**config.mk**
```make
export PLATFORM = asap7
export DESIGN_NAME = prog_seqdet
export DESIGN_NICKNAME = d
export VERILOG_FILES = /design/src/rtl/prog_seqdet_pkg.sv /design/src/rtl/seq_shiftreg.sv /design/src/rtl/prog_seqdet.sv
export SDC_FILE = /design/constraint.sdc
export NUM_CORES = 1
export LEC_CHECK = 0
export CAP_MARGIN = 20
export CELL_PAD_IN_SITES_DETAIL_PLACEMENT = 0
export CELL_PAD_IN_SITES_GLOBAL_PLACEMENT = 1
export CORE_MARGIN = 0.5
export CORE_UTILIZATION = 45
export CORNER = TC
export CTS_BUF_LIST = BUFx4_ASAP7_75t_R BUFx8_ASAP7_75t_R BUFx16f_ASAP7_75t_R
export DETAILED_ROUTE_END_ITERATION = 7
export DONT_BUFFER_PORTS = 1
export HOLD_SLACK_MARGIN = 12.0
export PLACE_DENSITY_LB_ADDON = 0.12
export SETUP_SLACK_MARGIN = 40.0
export SLEW_MARGIN = 20
export SYNTH_ARGS = -nofsm -noshare
export SYNTH_HDL_FRONTEND = slang
export SYNTH_SLANG_ARGS = --single-unit
```
**constraint.sdc**
```tcl
# times in ps, capacitances in fF
create_clock -name clk -period 650 [get_ports clk]
set_clock_uncertainty 15 [all_clocks]
set_input_delay 195 -clock clk [delete_from_list [all_inputs] [get_ports clk]]
set_output_delay 195 -clock clk [all_outputs]
set_load 0.5 [all_outputs]
```
**src/rtl/prog_seqdet_pkg.sv**
```systemverilog
// prog_seqdet_pkg
//   Shared definitions for the programmable serial sequence detector:
//   FSM state encoding, pattern-length legality limits and a helper that
//   checks a requested length against them.
package prog_seqdet_pkg;

   // Shortest pattern the detector accepts, and the largest MAX_LEN the
   // design is meant to be built with.
   localparam int MIN_LEN       = 2;
   localparam int MAX_LEN_LIMIT = 32;

   typedef enum logic [1:0] {
      UNCFG  = 2'd0,  // no legal configuration; serial input ignored
      FILL   = 2'd1,  // collecting bits until a full pattern is held
      DETECT = 2'd2   // every new bit completes a candidate window
   } state_t;

   // True when len is a usable pattern length for a detector built with
   // max_len history bits.
   function automatic logic len_legal(input int len, input int max_len);
      return (len >= MIN_LEN) && (len <= max_len);
   endfunction

endpackage

```
**src/rtl/seq_shiftreg.sv**
```systemverilog
// seq_shiftreg
//   History shift register plus fill counter for prog_seqdet.
//   New bits enter at bit 0 and older bits move up one position. The fill
//   counter counts received bits and saturates at the active length.
//   The next-state values are exported so the parent can evaluate a match
//   on the same edge that shifts the bit in.
// Ports
//   clk       : clock, rising edge
//   rst       : asynchronous reset, active low
//   clr       : clear history and fill counter (has priority over shift)
//   shift     : accept din this cycle
//   fill_clr  : with shift, zero the fill counter instead of advancing it
//   din       : serial bit
//   len       : active pattern length (saturation point of the counter)
//   hist_nxt  : history value after shifting din in
//   fill_nxt  : fill counter value after accepting din
module seq_shiftreg #(
   parameter int MAX_LEN = 8,
   parameter int LEN_W   = $clog2(MAX_LEN + 1)
) (
   input  logic               clk,
   input  logic               rst,
   input  logic               clr,
   input  logic               shift,
   input  logic               fill_clr,
   input  logic               din,
   input  logic [LEN_W-1:0]   len,
   output logic [MAX_LEN-1:0] hist_nxt,
   output logic [LEN_W-1:0]   fill_nxt
);

   logic [MAX_LEN-1:0] hist;
   logic [LEN_W-1:0]   fill;

   assign hist_nxt = {hist[MAX_LEN-2:0], din};
   assign fill_nxt = (fill >= len) ? len : fill + 1'b1;

   always_ff @(posedge clk or negedge rst) begin
      if (!rst) begin
         hist <= '0;
         fill <= '0;
      end else if (clr) begin
         hist <= '0;
         fill <= '0;
      end else if (shift) begin
         hist <= hist_nxt;
         // A non-overlapping match restarts counting so none of the
         // matched bits can complete the next pattern.
         fill <= fill_clr ? '0 : fill_nxt;
      end
   end

endmodule

```
**src/rtl/prog_seqdet.sv**
```systemverilog
// prog_seqdet
//   Programmable serial sequence detector. A pattern of 2..MAX_LEN bits is
//   loaded together with an overlap mode; serial bits are then compared
//   against the pattern and every match produces a one-cycle pulse on z
//   one clock after the completing bit, and bumps a saturating counter.
// Ports
//   clk         : clock, rising edge
//   rst         : asynchronous reset, active low
//   cfg_load    : load pattern/length/mode this cycle (beats x_valid)
//   cfg_pattern : pattern, bit 0 = most recently received bit
//   cfg_len     : pattern length in bits
//   cfg_overlap : 1 = matches may share bits, 0 = disjoint matches
//   x_valid     : x holds a serial bit this cycle
//   x           : serial bit
//   z           : match pulse
//   match_cnt   : saturating match count (survives reloads)
//   cfg_err     : sticky, last load had an illegal length
//   state       : current FSM state
module prog_seqdet
   import prog_seqdet_pkg::*;
#(
   parameter int MAX_LEN = 8,
   parameter int CNT_W   = 8
) (
   input  logic                         clk,
   input  logic                         rst,
   input  logic                         cfg_load,
   input  logic [MAX_LEN-1:0]           cfg_pattern,
   input  logic [$clog2(MAX_LEN+1)-1:0] cfg_len,
   input  logic                         cfg_overlap,
   input  logic                         x_valid,
   input  logic                         x,
   output logic                         z,
   output logic [CNT_W-1:0]             match_cnt,
   output logic                         cfg_err,
   output logic [1:0]                   state
);

   localparam int LEN_W = $clog2(MAX_LEN + 1);

   state_t             cur, nxt;
   logic [MAX_LEN-1:0] pat_q;
   logic [LEN_W-1:0]   len_q;
   logic               ovl_q;

   logic [MAX_LEN-1:0] hist_nxt;
   logic [MAX_LEN-1:0] len_mask;
   logic [LEN_W-1:0]   fill_nxt;
   logic               load_ok;
   logic               shift_en;
   logic               sr_clr;
   logic               fill_clr;
   logic               hit;

   assign load_ok = len_legal(int'(cfg_len), MAX_LEN);
   assign state   = cur;

   // Only the low len_q bits take part in the compare.
   always_comb begin
      len_mask = '0;
      for (int i = 0; i < MAX_LEN; i++)
         len_mask[i] = (i < int'(len_q));
   end

   seq_shiftreg #(
      .MAX_LEN (MAX_LEN),
      .LEN_W   (LEN_W)
   ) u_sr (
      .clk      (clk),
      .rst      (rst),
      .clr      (sr_clr),
      .shift    (shift_en),
      .fill_clr (fill_clr),
      .din      (x),
      .len      (len_q),
      .hist_nxt (hist_nxt),
      .fill_nxt (fill_nxt)
   );

   // Next state, shift control and match decode.
   always_comb begin
      nxt      = cur;
      shift_en = 1'b0;
      sr_clr   = 1'b0;
      fill_clr = 1'b0;
      hit      = 1'b0;
      if (cfg_load) begin
         // Any load, legal or not, discards the history; a bit arriving
         // in the same cycle is dropped.
         sr_clr = 1'b1;
         nxt    = load_ok ? FILL : UNCFG;
      end else if (x_valid && (cur != UNCFG)) begin
         shift_en = 1'b1;
         hit      = (fill_nxt == len_q) &&
                    (((hist_nxt ^ pat_q) & len_mask) == '0);
         if (hit && !ovl_q) begin
            fill_clr = 1'b1;
            nxt      = FILL;
         end else if (fill_nxt == len_q) begin
            nxt = DETECT;
         end
      end
   end

   always_ff @(posedge clk or negedge rst) begin
      if (!rst) cur <= UNCFG;
      else      cur <= nxt;
   end

   // Configuration registers; an illegal load keeps the old values but
   // parks the FSM in UNCFG so they are never used.
   always_ff @(posedge clk or negedge rst) begin
      if (!rst) begin
         pat_q   <= '0;
         len_q   <= '0;
         ovl_q   <= 1'b0;
         cfg_err <= 1'b0;
      end else if (cfg_load) begin
         cfg_err <= !load_ok;
         if (load_ok) begin
            pat_q <= cfg_pattern;
            len_q <= cfg_len;
            ovl_q <= cfg_overlap;
         end
      end
   end

   // Match pulse and saturating counter.
   always_ff @(posedge clk or negedge rst) begin
      if (!rst) begin
         z         <= 1'b0;
         match_cnt <= '0;
      end else begin
         z <= hit;
         if (hit && (match_cnt != '1))
            match_cnt <= match_cnt + 1'b1;
      end
   end

endmodule

```
==> flow_summary.ini, run 1 <==
[synth]
netlist_area_um2 = 30.1
synth_ff_type = DFFASRHQNx1
syn_area_per_cell_um2 = 0.148
postSynthRegisterBits = 36
yosysWarnings = 1
yosysSeqAreaShare_pct = 45.3
async_flop_share_pct = 100
yosysUniqueCellTypes = 35
syn_inst = 204

[worst_setup_path]
worst-setup-path-type = primary input to flip-flop
worst-endpoint-required_ps = 672
worstPathMaxFanout = 23
start_kind = primary input
arrival_ps = 394
critPathCaptureType = flip-flop
ff2ff_setup_slack_ps = 280

[die]
die_h_um = 9.18
ios = 30
rows = 30
initial_utilization_pct = 45.9
core_area_um2 = 65.6
die_area_um2 = 84.3
fp.dieW_um = 9.18

[final_layout]
diodes = 0
areaGrowthSynthToFinish_pct = 10.6
multi_input_area_um2 = 14.3
fillers = 362
final_layout_size_suffix_gt1_share_pct = 25.6
final_cell_area_um2 = 33.3
utilization_pct = 50.8
stdcell_count = 298
finalNetCount = 256
seqCellArea_um2 = 13.6

[sta]
setup_viol = 0
whs_ps = 47.2
finalCritPeriodShare_pct = 57.2
max_slew.worst_pin.slew_ps = 199
slew_headroom_pct = 37.8
finalMaxSlewViolations = 0
hold_viol_final = 0
finalSetupTns_ps = 0
worst_slack_ps = 278
min_period_ps = 372
fmax_mhz = 2690
rsz0062_at_grt = no

[grt]
grt_start_max_net_pins = 37
grt_pass1_vias = 1738
grt_pass1_wl_um = 809
grt.overflow.total = 0
grt_use_total_pct = 7.56

[pwr]
total_power_uw = 178
leakagePower_nw = 21.1
p_per_area_nw_per_um2 = 5330
ir_drop_v = 0.00139

[clock_network]
cts_made_buffers = 5
clockRootBuffer = BUFx4
clock-sinks = 36
clk_pin_slew_ps = 21
clockBufferDepth = 2
cts_tree = done
htreeDepth = 2
cts_resized = 0
post_cts.repair.setup_buffers = 0
cts_hold_buf = 0
clk_latency_ps = 55

[drt]
drt-initial-drc-count = 43
wl_um = 484
dr.pass1.iters = 4
antenna_left = 0
wl_per_cell_um = 1.62
vias = 1844
drc = 0
viasPerCell = 6.19

[placed_design]
io_buffers = 0
dp_slack_ps = 216
gp_congestion = 0.553
dpl.hpwl_um = 356
placed_cell_area_um2 = 32.6
dp_cells = 291

[run_status]
status = finished, final reports clean

[worst_hold_path]
min_path_type = flip-flop to flip-flop

[run]
maxCapViolCount = 0
[cell usage in the layout, fill, tap and decap left out, types with 2 or more instances in the layout]
cell,instances
XNOR2x2,11
AND3x1,9
TIEHIx1,36
OR3x1,3
XNOR2x1,3
AO21x1,8
BUFx4,6
OR4x1,3
OA21x2,21
NOR2x1,4
AND4x1,4
XOR2x2,2
AOI21x1,3
OA211x2,10
OAI21x1,4
DFFASRHQNx1,36
OA22x2,2
AO32x1,3
AO22x1,2
AND2x2,3
INVx1,28
INVx2,2
NAND2x1,24
OAI22x1,2
[cells by family (layout without fill, tap and decap cells)]
group	after synthesis	count (layout)	synth area share, %
other cells	1	36	0.145
simple gates	55	55	17.1
buf+inv	38	37	7.02
flops	36	36	45.3
compound gates	58	58	21.7
xor+xnor	16	16	8.67
[final cells by class]
cell class | count | area share (%)
clock buffers | 6 | 1.84
clock inverters | 1 | 0.175
inverters | 30 | 4.07
multi-input cells | 129 | 43.0
flip-flops and latches | 36 | 41.0
well taps | 60 | 5.25
tie cells | 36 | 4.73
[cells in the mapped netlist, drive strengths merged, types with 2 or more instances]
master / number / area (um2)
BUF: 8 / 0.758
NAND2: 24 / 2.10
AO21: 8 / 0.700
NOR2: 4 / 0.350
OAI22: 2 / 0.292
AO22: 2 / 0.262
OA21: 21 / 2.14
OA22: 2 / 0.292
AND3: 9 / 0.787
OR3: 3 / 0.262
AND2: 4 / 0.408
XOR2: 2 / 0.321
AO32: 3 / 0.350
XNOR2: 14 / 2.29
DFFASRHQN: 36 / 13.6
AND4: 4 / 0.408
AOI21: 3 / 0.350
OAI21: 4 / 0.467
INV: 30 / 1.36
OR4: 3 / 0.306
OA211: 10 / 1.17
[metal layers]
| layer | global-route usage [%] | vias up | routed length [um] |
|---|---|---|---|
| M7 | 0 | - | 0 |
| M3 | 14.0 | 75 | 228 |
| M2 | 18.0 | 1037 | 204 |
| M5 | 2.35 | 0 | 16 |
| M1 | - | 714 | - |
| M4 | 2.78 | 18 | 35 |
| M6 | 0 | 0 | 0 |
[state kept, by name, indices dropped and copies added (netlist names)]
register and flops:
pat_q 8, z 1, u_sr.hist 7, cfg_err 1
len_q 4, state 2, ovl_q 1, u_sr.fill 4
match_cnt 8
[critical path, cell delays in order]
cell and delay, ps:
INVx1 12, OR4x1 43, OAI21x1 12, NAND2x1 67
NAND2x1 32, OA21x2 26
[power by group]
| group | switching (mW) | leakage (nW) | internal [mW] |
|---|---|---|---|
| Combinational | 0.0296 | 14.0 | 0.0308 |
| Clock | 0.0207 | 0.767 | 0.0170 |
| Sequential | 0.0116 | 6.28 | 0.0680 |
| Total | 0.0618 | 21.1 | 0.116 |
[worst paths after layout]
check                                  start           end  cells past startpoint
worst max-delay path              cfg_len[3]      pat_q[5]                      6
worst min-delay path            match_cnt[3]  match_cnt[3]                      1
worst max register to register      len_q[1]  match_cnt[3]                      7
worst min register to register  match_cnt[3]  match_cnt[3]                      1
max in group asynchronous                rst  u_sr.hist[5]                      0
min in group asynchronous                rst      pat_q[7]                      0
No activity file was read; power rests on OpenSTA's default activity.
==> inputs of run 2 (changes only) <==
--- a/config.mk
+++ b/config.mk
@@ -5,6 +5,7 @@
 export SDC_FILE = /design/constraint.sdc
 export NUM_CORES = 1
 export LEC_CHECK = 0
+export ABC_AREA = 1
 export CAP_MARGIN = 20
 export CELL_PAD_IN_SITES_DETAIL_PLACEMENT = 0
 export CELL_PAD_IN_SITES_GLOBAL_PLACEMENT = 1
==> constraint.sdc (replaced) <==
# times in ps, capacitances in fF
create_clock -name clk -period 310 [get_ports clk]
set_clock_uncertainty 15 [all_clocks]
set_input_delay 93 -clock clk [delete_from_list [all_inputs] [get_ports clk]]
set_output_delay 93 -clock clk [all_outputs]
set_load 0.5 [all_outputs]
==> run 2 against run 1 <==
Effect of this change: the flow now finishes with violations (negative setup slack); synthesized area increased by 19%; register-to-register slack got worse by 290 ps; synthesized cell count increased by 26%; via count increased by 24%; sequential cell count unchanged; combinational power increased to 3.1 times the previous value; clock power increased by 140%; sequential share of layout area decreased by 9.4 points; hold slack got worse by 24 ps; first-iteration DRC count decreased by 19%; final area increased by 30%; clock-buffer cell count increased by 1.
==> flow_summary.ini, run 2 <==
[final_layout]
final_cell_area_um2 = 43.2
utilization_pct = 56.4
diodes = 0
fillers = 470
final_layout_size_suffix_gt1_share_pct = 28.7
finalNetCount = 345
areaGrowthSynthToFinish_pct = 20.9
layout_common_cells = DFFASRHQNx1 (36), TIEHIx1 (36), BUFx3 (29), INVx1 (27), NOR2x1 (27)
stdcell_count = 392
reg_top3 = match_cnt (8), pat_q (8), u_sr.hist (7)

[clock_network]
cts_tree = done
clockBufferDepth = 2
clock-sinks = 36
clk_pin_slew_ps = 24
clockRootBuffer = BUFx4
clk_latency_ps = 56
cts_made_buffers = 5
htreeDepth = 2

[sta]
whs_ps = 23.5
slew_headroom_pct = 48.0
fmax_mhz = 3160
rsz0062_at_grt = yes
finalCritPeriodShare_pct = 102
worst_slack_ps = -6.00
hold_viol_final = 0
min_period_ps = 316
finalMaxSlewViolations = 0
max_slew.worst_pin.slew_ps = 166
setup_viol = 9

[synth]
async_flop_share_pct = 100
netlist_area_um2 = 35.7
yosysSeqAreaShare_pct = 38.2
yosysTopAreaCell = DFFASRHQNx1
synth_top_area_share_pct = 38.2
syn_inst = 257
synth.most_common_cell = DFFASRHQNx1
yosysUniqueCellTypes = 28
synthTopCellsByCount = DFFASRHQNx1 (36), INVx1 (34), NOR2x1 (28), NAND2x1 (26)
postSynthRegisterBits = 36
yosysWarnings = 1
syn_area_per_cell_um2 = 0.139
synth_ff_type = DFFASRHQNx1
synth_area_leaders = DFFASRHQNx1 (38%), OAI21x1 (7.8%), NOR2x1 (6.9%), NAND2x1 (6.4%), AO21x1 (5.9%)

[die]
die_area_um2 = 98.1
fp.dieW_um = 9.91
die_h_um = 9.91
ios = 30
initial_utilization_pct = 46.7
core_area_um2 = 76.5
rows = 32

[placed_design]
dp_cells = 373
io_buffers = 0
placed_cell_area_um2 = 41.2
gp_congestion = 0.538
dpl.hpwl_um = 458

[pwr]
p_comb_share_pct = 47.1
ir_drop_v = 0.00265
switchingPower_uw = 158
clockPowerShare_pct = 22.6
p_per_area_nw_per_um2 = 9250
internal_power_uw = 242
seqPwrFrac_pct = 30.4
swShare_pct = 39.5
leakagePower_nw = 30.7

[drt]
drt-initial-drc-count = 35
antenna_left = 0
dr.pass1.iters = 2
drc = 0
wl_per_cell_um = 1.56
viasPerCell = 5.85
wl_um = 610
m3_length_um = 305
wl_m2_um = 249
vias = 2294
dr_wl_m4_um = 35

[worst_setup_path]
worst-endpoint-required_ps = 348
worstPathMaxFanout = 7
worst-setup-path-type = flip-flop to flip-flop
critPathCaptureType = flip-flop
arrival_ps = 354
start_kind = flip-flop

[run_status]
status = complete, but fails checks
violations = negative setup slack

[grt]
grt_use_total_pct = 7.95
grt_pass1_vias = 2208
grt_start_max_net_pins = 37
grt.overflow.total = 0
grt_pass1_wl_mm = 1.00

[worst_hold_path]
min_path_type = primary input to flip-flop

[run]
maxCapViolCount = 0
[run 2: changes by cell type after synthesis, moves of 4 or more]
cell     before  now
AO21x1        8   24
OA211x2      10    1
AOI21x1       3   11
NAND3x1       1   10
AND3x1        9    4
OA21x2       21    4
INVx2         1    6
NOR2x1        4   28
AO22x1        2    7
XOR2x2        2   13
OAI21x1       4   24
INVx1        28   34
AND4x1        4    0
[run 2: what timing repair did]
action                     in CTS  in global routing
gates resized for setup         1                  2
hold endpoints to repair       36                  0
setup endpoints to repair      16                 16
hold buffers                    1                  0
setup buffers                   4                  5
gates cloned                    0                  1
pin swaps                       3                  4
[run 2: final cells by class]
type | count | area, um2 | area share, %
Tie cell | 36 | 1.57 | 3.65
Clock inverter | 1 | 0.102 | 0.236
Sequential cell | 36 | 13.6 | 31.6
Multi-Input combinational cell | 171 | 19.4 | 44.9
Timing Repair Buffer | 36 | 3.48 | 8.07
Tap cell | 64 | 1.87 | 4.32
Clock buffer | 7 | 0.714 | 1.65
Inverter | 41 | 2.39 | 5.54
[run 2: cell families after synthesis]
family	after synthesis	synth area share, %
buffers and inverters	50	8.49
AOI/OAI and AO/OA	73	22.1
and+or+nand+nor	75	21.2
other	1	0.122
DFF	36	38.2
xor gates and xnor gates	22	9.92
[run 2: worst paths after layout]
path | startpoint | end | slack (ps) | cells past startpoint
max in group asynchronous | rst | u_sr.fill[1] | 194 | 1
worst max-delay path | len_q[3] | match_cnt[0] | -6 | 9
worst max register to register | len_q[3] | match_cnt[0] | -6 | 9
worst min register to register | match_cnt[7] | match_cnt[7] | 57 | 2
min in group asynchronous | rst | cfg_err | 44 | 1
worst min-delay path | x | u_sr.hist[0] | 23 | 1
[run 2: critical path, cell delays in order (launching register included)]
cell and delay, ps:
DFFASRHQNx1 62, BUFx6f 25, XOR2x2 36, NOR2x1 12, AOI21x1 30, AOI21x1 17, OAI21x1 36, NOR3x1 40
NAND3x1 23, NAND2x1 11
[run 2: power groups by stage]
stage | sequential [mW] | clock [mW] | combinational [mW]
detailed placement | 0.125 | 0 | 0.173
floorplan | 0.124 | 0 | 0.139
global placement | 0.124 | 0 | 0.173
finish | 0.121 | 0.0901 | 0.188
CTS | 0.122 | 0.0920 | 0.184
global route | 0.122 | 0.0955 | 0.197
[run 2: through the flow]
stage | TNS [ps] | setup WS [ps] | power, mW
floorplan | -8.61 | -1.71 | 0.263
global placement | -36.9 | -5.70 | 0.297
detailed placement | -54.1 | -7.84 | 0.298
CTS | -43.6 | -6.47 | 0.397
global route | -176 | -17.4 | 0.415
finish | -40.9 | -6.00 | 0.400
[run 2: layer usage]
layer  GRT usage, %  part of all wire, %
M2             19.1                   41
M3             15.7                   50
M4             1.99                  5.7
M5             2.24                  3.1
M6                0                    0
M7                0                    0
==> inputs of run 3 (changes only) <==
--- a/config.mk
+++ b/config.mk
@@ -10,7 +10,7 @@
 export CELL_PAD_IN_SITES_DETAIL_PLACEMENT = 0
 export CELL_PAD_IN_SITES_GLOBAL_PLACEMENT = 1
 export CORE_MARGIN = 0.5
-export CORE_UTILIZATION = 45
+export CORE_UTILIZATION = 46
 export CORNER = TC
 export CTS_BUF_LIST = BUFx4_ASAP7_75t_R BUFx8_ASAP7_75t_R BUFx16f_ASAP7_75t_R
 export DETAILED_ROUTE_END_ITERATION = 7
==> run 3 against run 2 <==
Effect of this change: the flow still finishes with violations (negative setup slack); critical path depth grew 1; largest cell class unchanged; combinational power up 3%; sequential power hardly changed; critical endpoint is now match_cnt[6]; clock power fell by 7.9%; highest routed layer unchanged; final area is 1.3% higher; die area fell by 1.9%.
==> flow_summary.ini, run 3 (same netlist as run 2, synthesis figures left out) <==
[drt]
wl_per_cell_um = 1.61
dr.pass1.iters = 4
vias = 2357
drc = 0
antenna_left = 0
wl_m2_um = 269
wl_um = 636
m3_length_um = 309
drt-initial-drc-count = 31
dr_wl_m4_um = 37
viasPerCell = 5.95

[sta]
max_slew.worst_pin.slew_ps = 158
slew_headroom_pct = 50.6
worst_slack_ps = -8.56
whs_ps = 21.9
finalCritPeriodShare_pct = 103
rsz0062_at_grt = yes
finalMaxSlewViolations = 0
hold_viol_final = 0
min_period_ps = 319
fmax_mhz = 3140
setup_viol = 12

[pwr]
p_per_area_nw_per_um2 = 9060
p_comb_share_pct = 48.9
internal_power_uw = 234
seqPwrFrac_pct = 30.2
leakagePower_nw = 31.8
clockPowerShare_pct = 20.9
ir_drop_v = 0.00270
switchingPower_uw = 163
swShare_pct = 41.0

[worst_setup_path]
critical-path-top-delay-family = compound AO/OA/AOI/OAI gates
critPathCaptureType = flip-flop
crit_chain = BUFx6f, XOR2x2, NOR2x1, AOI21x1, AOI21x1, OAI21x1, BUFx6f, NOR3x2, NAND3x1, NAND2x1
path_buf_inv = 2
worst-endpoint-required_ps = 345
arrival_ps = 354
worst_path_max_delay_cell = DFFASRHQNx1
worst-setup-path-type = flip-flop to flip-flop
slowest_delay_ps = 63
worstPathMaxFanout = 7
start_kind = flip-flop

[grt]
grt_pass1_wl_mm = 1.06
grt_use_total_pct = 8.64
grt.overflow.total = 0
grt_start_max_net_pins = 37
grt_pass1_vias = 2301

[run_status]
violations = negative setup slack
status = complete, but fails checks

[final_layout]
final_layout_size_suffix_gt1_share_pct = 30.1
areaGrowthSynthToFinish_pct = 22.5
utilization_pct = 57.9
diodes = 0
finalNetCount = 349
reg_top3 = match_cnt (8), pat_q (8), u_sr.hist (7)
final_cell_area_um2 = 43.7
layout_common_cells = DFFASRHQNx1 (36), TIEHIx1 (36), BUFx3 (31), INVx1 (27), NOR2x1 (27)

[clock_network]
cts_tree = done
htreeDepth = 2
clockBufferDepth = 2
clockRootBuffer = BUFx4
clock-sinks = 36
clk_latency_ps = 56
cts_made_buffers = 5
clk_pin_slew_ps = 25

[placed_design]
placed_cell_area_um2 = 41.5
gp_congestion = 0.554
dpl.hpwl_um = 489
io_buffers = 0

[die]
ios = 30
die_h_um = 9.81
core_area_um2 = 75.6
fp.dieW_um = 9.81
initial_utilization_pct = 47.2
die_area_um2 = 96.2
rows = 32

[worst_hold_path]
min_path_type = primary input to flip-flop

[run]
maxCapViolCount = 0
run 3: area by class of cell:
class	count	area (um2)
Clock buffer	5	0.510
Clock inverter	3	0.219
Fill cell	432	31.8
Inverter	41	2.39
Multi-Input combinational cell	171	19.6
Sequential cell	36	13.6
Tap cell	64	1.87
Tie cell	36	1.57
Timing Repair Buffer	40	3.95
run 3: routing by layer:
metal / vias to the layer above / part of all wire (%) / GRT usage [%]
M7: - / 0 / 0
M1: 927 / - / -
M3: 89 / 49 / 16.7
M5: 0 / 3.1 / 2.36
M4: 21 / 5.8 / 2.23
M2: 1320 / 42 / 21.0
M6: 0 / 0 / 0
run 3: through the flow:
step                instances  power, mW  setup TNS, ps  worst slack (ps)
floorplan                 292      0.263          -8.61             -1.71
global placement          376      0.295          -54.6             -7.48
detailed placement        376      0.296          -71.1             -9.00
CTS                       394      0.397          -47.0             -6.49
global route              396      0.412           -174             -16.8
finish                    396      0.396          -46.2             -8.56
run 3: timing repair:
| action | in CTS | in global routing |
|---|---|---|
| cloned | 1 | 0 |
| gates resized for setup | 2 | 3 |
| setup buffers | 8 | 2 |
| hold buffers | 1 | 0 |
| pin swaps | 10 | 13 |
| setup endpoints to repair | 16 | 16 |
| hold endpoints to repair | 36 | 0 |
run 3: path summary, 6_finish.rpt:
| check | from | endpoint | slack [ps] | cells past startpoint |
|---|---|---|---|---|
| worst max-delay path | len_q[3] | match_cnt[6] | -9 | 10 |
| worst min register to register | u_sr.hist[1] | u_sr.hist[2] | 56 | 2 |
| max in group asynchronous | rst | u_sr.fill[0] | 200 | 1 |
| worst max register to register | len_q[3] | match_cnt[6] | -9 | 10 |
| min in group asynchronous | rst | match_cnt[1] | 49 | 1 |
| worst min-delay path | x | u_sr.hist[0] | 22 | 1 |
run 3: power by group through the flow:
| stage | sequential [mW] | combinational [mW] | clock (mW) |
|---|---|---|---|
| 2_1_floorplan | 0.124 | 0.139 | 0 |
| 3_3_place_gp | 0.123 | 0.172 | 0 |
| 3_5_place_dp | 0.123 | 0.173 | 0 |
| 4_1_cts | 0.120 | 0.192 | 0.0853 |
| 5_1_grt | 0.120 | 0.204 | 0.0875 |
| 6_report | 0.120 | 0.194 | 0.0830 |
